## config.mk

```make
export PLATFORM = asap7
export DESIGN_NAME = adpll_loop_filter
export DESIGN_NICKNAME = d
export VERILOG_FILES = /design/src/rtl/adpll_loop_filter.sv
export SDC_FILE = /design/constraint.sdc
export NUM_CORES = 1
export LEC_CHECK = 0
export BUFFER_PORTS_ARGS = -buffer_cell BUFx2_ASAP7_75t_R
export CORE_AREA = 1 1 13.1 13.3
export CORNER = BC
export DETAILED_ROUTE_END_ITERATION = 12
export DIE_AREA = 0 0 14.1 14.3
export PLACE_DENSITY = 0.45
export SYNTH_ARGS = -nofsm -noshare
export SYNTH_HDL_FRONTEND = slang
export SYNTH_SLANG_ARGS = --single-unit
```

## constraint.sdc

```tcl
# times in ps, capacitances in fF
create_clock -name clk_i -period 910 [get_ports clk_i]
set_input_delay 91 -clock clk_i [delete_from_list [all_inputs] [get_ports clk_i]]
set_output_delay 91 -clock clk_i [all_outputs]
set_load 5 [all_outputs]
```

## src/rtl/adpll_loop_filter.sv

```systemverilog
// PI loop filter and lock detector for the ADPLL. It integrates PFD up/down pulses over
// fixed reference-clock windows and produces a saturated DCO frequency-select code.
module adpll_loop_filter #(
  parameter int CTRL_WIDTH = 5,
  parameter int WIN_LOG2   = 4,
  parameter int FRAC_BITS  = 4,
  parameter int KP_SHIFT   = 1,
  parameter int KI_SHIFT   = 3,
  parameter int INIT_CODE  = 16,
  parameter int LOCK_TOL   = 1,
  parameter int LOCK_COUNT = 8
) (
  input  logic                         clk_i,
  input  logic                         reset_n_i,
  input  logic                         enable_i,
  input  logic                         up_i,
  input  logic                         down_i,
  output logic [CTRL_WIDTH-1:0]        freq_sel_o,
  output logic                         dco_enable_o,
  output logic                         code_valid_o,
  output logic                         locked_o,
  output logic signed [WIN_LOG2+1:0]   win_err_o
);

  localparam int IW  = CTRL_WIDTH + FRAC_BITS;
  localparam int EW  = WIN_LOG2 + 2;
  localparam int SW  = IW + EW + FRAC_BITS + 1;
  localparam int LCW = $clog2(LOCK_COUNT + 1);

  localparam logic [IW-1:0]         INIT_INTEG = IW'(INIT_CODE << FRAC_BITS);
  localparam logic signed [SW-1:0]  INTEG_MAX  = SW'((2**CTRL_WIDTH << FRAC_BITS) - 1);
  localparam logic signed [SW-1:0]  CODE_MAX   = SW'(2**CTRL_WIDTH - 1);
  localparam logic signed [EW-1:0]  TOL_P      = EW'(LOCK_TOL);
  localparam logic signed [EW-1:0]  TOL_N      = EW'(-LOCK_TOL);
  localparam logic [LCW-1:0]        LOCK_FULL  = LCW'(LOCK_COUNT);

  typedef enum logic [1:0] {IDLE, ACQUIRE, TRACK} state_e;

  state_e                   state_q, state_d;
  logic [WIN_LOG2-1:0]      win_cnt_q, win_cnt_d;
  logic signed [EW-1:0]     acc_q, acc_d;
  logic [LCW-1:0]           lock_cnt_q, lock_cnt_d;
  logic [IW-1:0]            integ_q, integ_d;
  logic [CTRL_WIDTH-1:0]    freq_sel_q, freq_sel_d;
  logic                     dco_enable_q, dco_enable_d;
  logic                     code_valid_q, code_valid_d;
  logic                     locked_q, locked_d;
  logic signed [EW-1:0]     win_err_q, win_err_d;

  logic signed [EW-1:0]     step;
  logic signed [EW-1:0]     err;
  logic                     win_end;
  logic                     in_lock;
  logic signed [SW-1:0]     err_w;
  logic signed [SW-1:0]     integ_sum;
  logic signed [SW-1:0]     integ_new;
  logic signed [SW-1:0]     code_sum;
  logic signed [SW-1:0]     code_new;

  // NOTE: every variable assigned here gets a default first, so no path can infer a latch.
  always_comb begin
    if (up_i && !down_i)      step = EW'(1);
    else if (down_i && !up_i) step = '1;
    else                      step = '0;

    err     = acc_q + step;
    win_end = (win_cnt_q == '1);
    in_lock = (err >= TOL_N) && (err <= TOL_P);

    // Sums are formed at SW bits so nothing wraps before the clamp.
    err_w     = SW'(err);
    integ_sum = $signed(SW'(integ_q)) + ((err_w <<< FRAC_BITS) >>> KI_SHIFT);
    if (integ_sum[SW-1])             integ_new = '0;
    else if (integ_sum > INTEG_MAX)  integ_new = INTEG_MAX;
    else                             integ_new = integ_sum;

    code_sum = (integ_new >>> FRAC_BITS) + (err_w >>> KP_SHIFT);
    if (code_sum[SW-1])             code_new = '0;
    else if (code_sum > CODE_MAX)   code_new = CODE_MAX;
    else                            code_new = code_sum;

    state_d      = state_q;
    win_cnt_d    = win_cnt_q;
    acc_d        = acc_q;
    lock_cnt_d   = lock_cnt_q;
    integ_d      = integ_q;
    freq_sel_d   = freq_sel_q;
    code_valid_d = 1'b0;
    win_err_d    = win_err_q;

    if (!enable_i) begin
      // Disable clears like reset but keeps the last window error visible.
      state_d    = IDLE;
      win_cnt_d  = '0;
      acc_d      = '0;
      lock_cnt_d = '0;
      integ_d    = INIT_INTEG;
      freq_sel_d = CTRL_WIDTH'(INIT_CODE);
    end else begin
      case (state_q)
        IDLE: state_d = ACQUIRE;
        ACQUIRE, TRACK: begin
          win_cnt_d = win_cnt_q + 1'b1;
          acc_d     = err;
          if (win_end) begin
            acc_d        = '0;
            integ_d      = integ_new[IW-1:0];
            freq_sel_d   = code_new[CTRL_WIDTH-1:0];
            code_valid_d = 1'b1;
            win_err_d    = err;
            if (!in_lock) begin
              lock_cnt_d = '0;
              state_d    = ACQUIRE;
            end else begin
              lock_cnt_d = (lock_cnt_q == LOCK_FULL) ? lock_cnt_q : lock_cnt_q + 1'b1;
              if (lock_cnt_d == LOCK_FULL) state_d = TRACK;
            end
          end
        end
        default: state_d = IDLE;
      endcase
    end

    dco_enable_d = (state_d != IDLE);
    locked_d     = (state_d == TRACK);
  end

  // NOTE: state flops use non-blocking assignments so all registers update from the same pre-edge values.
  always_ff @(posedge clk_i) begin
    if (!reset_n_i) begin
      state_q      <= IDLE;
      win_cnt_q    <= '0;
      acc_q        <= '0;
      lock_cnt_q   <= '0;
      integ_q      <= INIT_INTEG;
      freq_sel_q   <= CTRL_WIDTH'(INIT_CODE);
      dco_enable_q <= 1'b0;
      code_valid_q <= 1'b0;
      locked_q     <= 1'b0;
      win_err_q    <= '0;
    end else begin
      state_q      <= state_d;
      win_cnt_q    <= win_cnt_d;
      acc_q        <= acc_d;
      lock_cnt_q   <= lock_cnt_d;
      integ_q      <= integ_d;
      freq_sel_q   <= freq_sel_d;
      dco_enable_q <= dco_enable_d;
      code_valid_q <= code_valid_d;
      locked_q     <= locked_d;
      win_err_q    <= win_err_d;
    end
  end

  assign freq_sel_o   = freq_sel_q;
  assign dco_enable_o = dco_enable_q;
  assign code_valid_o = code_valid_q;
  assign locked_o     = locked_q;
  assign win_err_o    = win_err_q;

endmodule
```

Yosys cells after proc, flatten, opt, wreduce, memory -nomap -nowiden
Index checks and enable logic that the tools add are counted.
{ "totals": {"n_memories": 0, "reg_bits": 39, "latchBits": 0, "output_inout_bits": 14, "mem_bits_rw": 0, "romBits": 0} }
{ "classes": {"magnitude_cmp": 4, "add_sub_neg": 5, "muxes": 15, "n_div": 0, "n_mul": 0, "n_bitwise": 0, "n_reduce_logical": 12, "eq_ne": 6, "shift": 0} }
{ "ops": {"columns": ["cell", "n"], "rows": [
  ["$mux 19", 2],
  ["$mux 6", 3],
  ["$add 16x5->17", 1],
  ["$gt 17x6->1 const B", 1],
  ["$eq 4x4->1 const B", 3],
  ["$add 10x7->11", 1],
  ["$gt 11x10->1 const B", 1],
  ["$mux 5", 2],
  ["$add 4x1->4 const B", 2],
  ["$mux 2", 4],
  ["$mux 4", 2],
  ["$add 6x6->6", 1],
  ["$ge 6x1->1 const B", 1],
  ["$le 6x2->1 const B", 1],
  ["$reduce_and 3->1", 2],
  ["$eq 2x2->1 const B", 2],
  ["$pmux 2 s2", 1],
  ["$reduce_and 2->1", 2],
  ["$logic_and 1x1->1", 3],
  ["$eq 2x1->1 const B", 1],
  ["$logic_not 1->1", 2],
  ["$logic_not 2->1", 1],
  ["$reduce_bool 2->1", 1],
  ["$reduce_or 2->1", 1],
  ["$mux 1", 1]
]} }

Depth between registers and ports, before layout
Gate-level depths: netlist of the first run.
{ "depth": {"depth_word": 13, "ltp_mapped": 24, "depth_no_buf": 21} }

Worst setup path before layout of the first run
No wires, ideal clock.
{ "synth_path": {"path_type": "input -> register", "startpoint": "input up_i", "endpoint": "register freq_sel_q[4], in the netlist freq_sel_o[4]", "arrival_ps": 553.8, "required_time_ps": 894.9, "n_path_buf": 2, "setup_ps": 15.1, "stages": 23, "slack_ps": 341.1, "cell_sequence": "INVx1 -> AND3x1 -> NOR2x1 -> XNOR2x2 -> INVx1 -> FAx1 -> FAx1 -> AND2x2 -> AND2x2 -> AOI221x1 -> AO33x2 -> BUFx6f -> AO21x1 -> BUFx6f -> AO21x1 -> AO21x1 -> FAx1 -> OR2x2 -> OA31x2 -> AO31x2 -> XOR2x2 -> MAJx2 -> OA22x2"} }
{ "synth_via": {"elab_chain_len": 13, "word_cells_on_any_way": 14, "classes_between": "3 x add/sub; 2 x order compare; 6 x mux; 3 x reduce/logical"} }
{ "synth_lines": {"columns": ["element", "line_no", "source"], "rows": [
  ["from (decl)", "16", "input logic up_i,"],
  ["$logic_not 1->1", "63", "else if (down_i && !up_i) step = '1;"],
  ["$logic_and 1x1->1", "63", null],
  ["$mux 6", "63", null],
  ["$mux 6 (*)", "62", "if (up_i && !down_i) step = EW'(1);"],
  ["$add 6x6->6 (*)", "66", "err = acc_q + step;"],
  ["named net err[1]", "51", "logic signed [EW-1:0] err;"],
  ["$add 10x7->11", "72", "integ_sum = $signed(SW'(integ_q)) + ((err_w <<< FRAC_BITS) >>> KI_SHIFT);"],
  ["$gt 11x10->1", "74", "else if (integ_sum > INTEG_MAX) integ_new = INTEG_MAX;"],
  ["$mux 19", "74", null],
  ["$mux 19", "73", "if (integ_sum[SW-1]) integ_new = '0;"],
  ["$add 16x5->17 (*)", "77", "code_sum = (integ_new >>> FRAC_BITS) + (err_w >>> KP_SHIFT);"],
  ["$gt 17x6->1", "79", "else if (code_sum > CODE_MAX) code_new = CODE_MAX;"],
  ["$mux 5", "79", null],
  ["$mux 5 (*)", "78", "if (code_sum[SW-1]) code_new = '0;"],
  ["to (signal assigned)", "136", "freq_sel_q <= CTRL_WIDTH'(INIT_CODE);"],
  ["to (signal assigned)", "147", "freq_sel_q <= freq_sel_d;"],
  ["to (decl)", "44", "logic [CTRL_WIDTH-1:0] freq_sel_q, freq_sel_d;"]
]} }
Mark *: on every way through the listed nets, which the timed path passes. The rest lies on a longest branch.
A chain may end at the register's enable or synchronous reset.

Worst setup path after layout of the first run
Same ends and word-level chain as after synthesis.

==> results.cfg, run 1 <==
[status]
outcome = completed

[critical_path]
critPathArrivalTime_ps = 609
critPathMaxFanout = 9
crit_type = input port to flip-flop
slowest_stage = AO33x2
rrSetupSlack_ps = 338
cp.required_ps = 946
startpoint_type = input port
worstPathCellList = BUFx2 > INVx1 > AND3x1 > NOR2x1 > XNOR2x2 > INVx1 > FAx1 > FAx1 > AND2x2 > AND2x2 > AOI221x1 > AO33x2 > AO21x1 > AO21x1 > AO21x1 > FAx1 > OR2x2 > OA31x2 > AO31x2 > XOR2x2 > MAJx2 > OA22x2
end_kind = flip-flop
crit_path_max_incr_delay_ps = 44

[flow_run]
cap_violations = 0

[timing]
grt_setup_unrepaired = no
timing.fmax_mhz = 1750
setup_viol = 0
slew_viol_final = 0
slew_headroom_pct = 63.9
hold_viol = 0
skew_ps = 2.80
timing.setup.tns_ps = 0
timing.final.crit_share_pct = 63.0
timing.final.crit_period_ps = 573
worst_pin_slew_ps = 115

[yosys]
syn_nets = 349
ys_warn_count = 1
synth_xor_area_share_pct = 6.78
synth.top_cells.by_count = 43 x INVx1, 37 x DFFHQNx1, 32 x AO21x1, 29 x AND2x2, 17 x NAND2x1
synthMostInstantiatedCell = INVx1
synth_compound_area_share_pct = 30.2
syn-cell-area_um2 = 42.6
synth_top_cell_area_share_pct = 25.3
ys_seq_area_share_pct = 25.3
yosysUniqueCellTypes = 47
synth-simple-area-share_pct = 26.4
synth-seq-cells = 37
synth_comb_area_leader = compound AO/OA/AOI/OAI gates
synthFlopType = DFFHQNx1
syn_area_per_cell_um2 = 0.125
yosys-top-cells-area = DFFHQNx1 25%, AO21x1 6.6%, AND2x2 6.0%
synthArstFlopShare_pct = 0
synthAdderAreaFrac_pct = 2.22
postSynthCellCount = 340
yosysTopAreaCell = DFFHQNx1

[final_layout]
final_cells = 438
area_growth_pct = 6.54
multi_input_area_um2 = 27.9
diodes = 0
nets = 356
fill_cells = 721
drive_above_1_share_pct = 35.9
regArea_um2 = 10.8

[global_route]
grt_pass1_wl_mm = 1.40
grt_max_degree = 22
grt.overflow.total = 0
grt_pass1_vias = 2738
grt.total_usage_pct = 5.50

[pwr]
power.leakage_uw = 0.0295
power.density_mw_per_mm2 = 2900
swShare_pct = 31.3
p_seq_share_pct = 47.3
irDropWorstVdd_mv = 0.709
p_sw_uw = 41.2
p_int_uw = 90.4
p_clk_share_pct = 31.1
pwr-share-comb_pct = 21.7

[route]
drt_wl_total_um = 887
first_iter_violations = 57
ant_nets = 0
first_pass_iters = 3
post_drt_wl_per_cell_um = 2.03
vias_per_cell = 6.88
vias = 3013
route.detailed.drc = 0

[clock_tree]
cts_buffers = 5
clk_pin_slew_ps = 19
clockBufferDepth = 2
cts_setup_buffers = 0
clkLatencyLatePin_ps = 44
post_cts_resized = 0
tritoncts = done
clockRootBuffer = BUFx4
cts_sinks = 37
htree_levels = 2
hold_buffers = 0

[place]
dp_cells = 430
place_congestion = 0.536
io_buffers = 18
dp_hpwl_um = 685

[die]
core_um2 = 146
ioPinCount = 19
die_w_um = 14.1
rows = 45
die_h_um = 14.3
initial_utilization_pct = 29.1
fp.dieArea_um2 = 202

[min_path]
hp-class = flip-flop to flip-flop
power by group through the flow:
stage / sequential [uW] / clock [uW] / combinational (uW)
2_1_floorplan: 64.2 / 0 / 26.5
3_3_place_gp: 64.7 / 0 / 28.7
3_5_place_dp: 64.7 / 0 / 28.7
4_1_cts: 62.3 / 42.0 / 28.7
5_1_grt: 62.2 / 43.9 / 29.9
6_report: 62.3 / 40.9 / 28.5
per-layer routing:
metal,track usage (%),share of wire (%),up-vias,wire [um]
M4,1.58,6.1,14,54
M2,13.5,45,1686,403
M3,10.3,47,99,417
M1,-,-,1214,-
M7,0,0,-,0
M6,0,0,0,0
M5,1.33,1.2,0,11
final cells by class:
| class | count | area share, % |
|---|---|---|
| clock inverter | 3 | 0.578 |
| tap | 90 | 5.78 |
| timing repair buffer | 18 | 2.89 |
| multi-input combinational | 241 | 61.5 |
| sequential | 37 | 23.8 |
| clock buffer | 5 | 1.12 |
| inverter | 44 | 4.34 |
layout by cell type, fill, tap and decap left out, types with 3 or more instances in the layout:
cell and instances:
FAx1 4, DFFHQNx1 37, INVx1 43, AOI21x1 5
XNOR2x2 15, BUFx4 5, OAI21x1 4, NAND2x1 17
AO31x2 3, AOI221x1 5, BUFx2 18, AO21x1 32
OA211x2 11, XOR2x2 3, AND4x1 9, OR5x1 4
AND3x1 16, OR2x2 8, NOR2x1 8, OA21x2 7
AND2x2 29, OR3x1 7, OAI22x1 6, AOI211x1 7
AO32x1 7, OR4x1 5, OA31x2 4
worst paths after layout:
path,from,to,cells past startpoint
setup / recovery,up_i,freq_sel_o[4],22
setup reg to reg,acc_q[0],freq_sel_o[4],21
hold reg to reg,win_cnt_q[3],win_cnt_q[3],1
hold / removal,win_cnt_q[3],win_cnt_q[3],1
flip-flops by register name, summed over array words and instances, names as in the netlist:
name and count:
acc_q 6, code_valid_o 1, dco_enable_o 1, freq_sel_o 5
integ_q 8, lock_cnt_q 4, state_q 2, win_cnt_q 4
win_err_o 6
cells by family (layout without fill, tap and decap cells):
group,Yosys count,in the layout
and+or+nand+nor,118,118
adders and majority gates,5,5
DFF,37,37
xor gates and xnor gates,18,18
buffers and inverters,62,70
AOI/OAI and AO/OA,100,100
through the flow:
step | area [um2] | setup slack [ps] | hold WS, ps | utilization (%) | total power, uW
2_1_floorplan | 42.6 | 341 | 35.1 | - | 90.7
3_3_place_gp | 44.6 | 296 | 36.7 | 30.5 | 93.4
3_5_place_dp | 44.6 | 287 | 36.7 | 30.5 | 93.4
4_1_cts | 45.4 | 339 | 37.1 | 31.0 | 133
5_1_grt | 45.4 | 318 | 37.8 | 31.0 | 136
6_report | 45.4 | 337 | 36.6 | 31.0 | 132
worst max-delay path: cells and delay by family:
family / cells / cell delay (ps)
buffers and inverters: 3 / 61
AO/OA/AOI/OAI: 8 / 193
AND/OR/NAND/NOR: 5 / 108
adder cells (fa/ha/maj): 4 / 102
XOR/XNOR: 2 / 50
No activity file was read; power rests on OpenSTA's default activity.
==> run 2, diff against run 1 <==
==> constraint.sdc (replaced) <==
# times in ps, capacitances in fF
create_clock -name clk_i -period 584 [get_ports clk_i]
set_input_delay 58.4 -clock clk_i [delete_from_list [all_inputs] [get_ports clk_i]]
set_output_delay 58.4 -clock clk_i [all_outputs]
set_load 5 [all_outputs]
==> run 2 against run 1 <==
  * Critical path depth decreased by 1
  * Sequential power increased by 55%
  * Highest routed layer unchanged
  * Largest cell class unchanged
  * Worst hold slack got worse by 3.4 ps
  * Combinational power increased by 58%
  * Wire length increased by 1.9%
  * Utilization increased by 0.42 points
==> results.cfg, run 2 (synthesis gave the netlist of run 1 again) <==
[pwr]
power.density_mw_per_mm2 = 4930
power.leakage_uw = 0.0302
irDropWorstVdd_mv = 1.67

[timing]
whs_ps = 33.2
skew_ps = 3.19
timing.final.crit_period_ps = 525
worst_pin_slew_ps = 116
hold_viol = 0
setup_viol = 0
timing.fmax_mhz = 1900
timing.setup.tns_ps = 0
grt_setup_unrepaired = no
slew_viol_final = 0
timing.final.crit_share_pct = 89.9
slew_headroom_pct = 63.8

[global_route]
grt_pass1_vias = 2748
grt_pass1_wl_mm = 1.41
grt.total_usage_pct = 5.52
grt.overflow.total = 0
grt_max_degree = 22

[final_layout]
diodes = 0
utilization_pct = 31.4
final_cell_mix = 43 x INVx1, 37 x DFFHQNx1, 32 x AO21x1
largest-register = integ_q
area_growth_pct = 7.97
final_common_cell = INVx1
drive_above_1_share_pct = 36.5
nets = 359
largest_register_ffs = 8

[route]
first_pass_iters = 3
first_iter_violations = 89
vias_per_cell = 6.81
post_drt_wl_per_cell_um = 2.05
ant_nets = 0
route.detailed.drc = 0
drt_wl_total_um = 904
vias = 3004

[clock_tree]
cts_sinks = 37
clkLatencyLatePin_ps = 45
htree_levels = 2
clk_pin_slew_ps = 20
clockBufferDepth = 2
hold_buffers = 0
tritoncts = done
post_cts_resized = 0
cts_buffers = 5
cts_setup_buffers = 0
clockRootBuffer = BUFx4

[die]
die_w_um = 14.1
initial_utilization_pct = 29.1
fp.dieArea_um2 = 202
rows = 45
die_h_um = 14.3
core_um2 = 146
ioPinCount = 19

[critical_path]
cp.required_ps = 621
worstPathCellList = INVx1 > AND3x1 > NOR2x1 > XNOR2x2 > INVx1 > FAx1 > FAx1 > AND2x2 > AND2x2 > AOI221x1 > AO33x2 > AO21x1 > AO21x1 > AO21x1 > FAx1 > OR2x2 > OA31x2 > AO31x2 > XOR2x2 > MAJx2 > OA22x2
critPathBufInv = 2
critPathMaxFanout = 8
crit_type = flip-flop to flip-flop
end_kind = flip-flop
critPathArrivalTime_ps = 562
crit_path_max_incr_delay_ps = 55
path_delay_family = compound AO/OA/AOI/OAI gates
slowest_stage = DFFHQNx1
startpoint_type = flip-flop
rrSetupSlack_ps = 59

[min_path]
hp-class = input port to flip-flop

[place]
dp_hpwl_um = 695
place_congestion = 0.540
io_buffers = 18

[status]
outcome = completed

[flow_run]
cap_violations = 0
==> run 2: worst paths after layout <==
path / cells past startpoint / endpoint / from
max: 21 / freq_sel_o[4] / acc_q[0]
min: 3 / win_err_o[2] / reset_n_i
max reg2reg: 21 / freq_sel_o[4] / acc_q[0]
min reg2reg: 1 / win_cnt_q[3] / win_cnt_q[3]
==> run 2: routing by layer <==
metal | vias to the layer above | routed length (um) | GRT usage, %
M1 | 1220 | - | -
M2 | 1654 | 407 | 13.1
M3 | 118 | 430 | 10.6
M4 | 12 | 54 | 1.64
M5 | 0 | 12 | 1.40
M6 | 0 | 0 | 0
M7 | - | 0 | 0
==> run 2: power by group <==
part           switching, uW  internal (uW)
logic                   23.5           21.5
clock network           39.5           45.6
registers               1.28           95.6
total                   64.2            163
==> run 2: worst register-to-register path: cells and delay by family (launching register included) <==
family	cells	stage delay, ps
DFF	1	55
and+or+nand+nor	5	96
buffers and inverters	2	45
adders and majority gates	4	101
xor gates and xnor gates	2	50
AOI/OAI and AO/OA	8	171
==> run 2: metrics by stage <==
stage	worst slack (ps)	instances	power, uW	area (um2)
final	58.8	441	227	46.0
after global routing	41.4	441	233	46.0
after CTS	57.9	441	229	46.0
after detailed placement	32.7	433	146	44.9
after global placement	38.3	433	146	44.9
after floorplan	47.7	340	141	42.6
==> run 2: layout make-up <==
| cell class | count | area [um2] |
|---|---|---|
| Fill cell | 720 | 100 |
| Multi-Input combinational cell | 241 | 27.9 |
| Sequential cell | 37 | 10.8 |
| Tap cell | 90 | 2.62 |
| Inverter | 44 | 1.97 |
| Timing Repair Buffer | 21 | 1.57 |
| Clock buffer | 6 | 0.948 |
| Clock inverter | 2 | 0.175 |
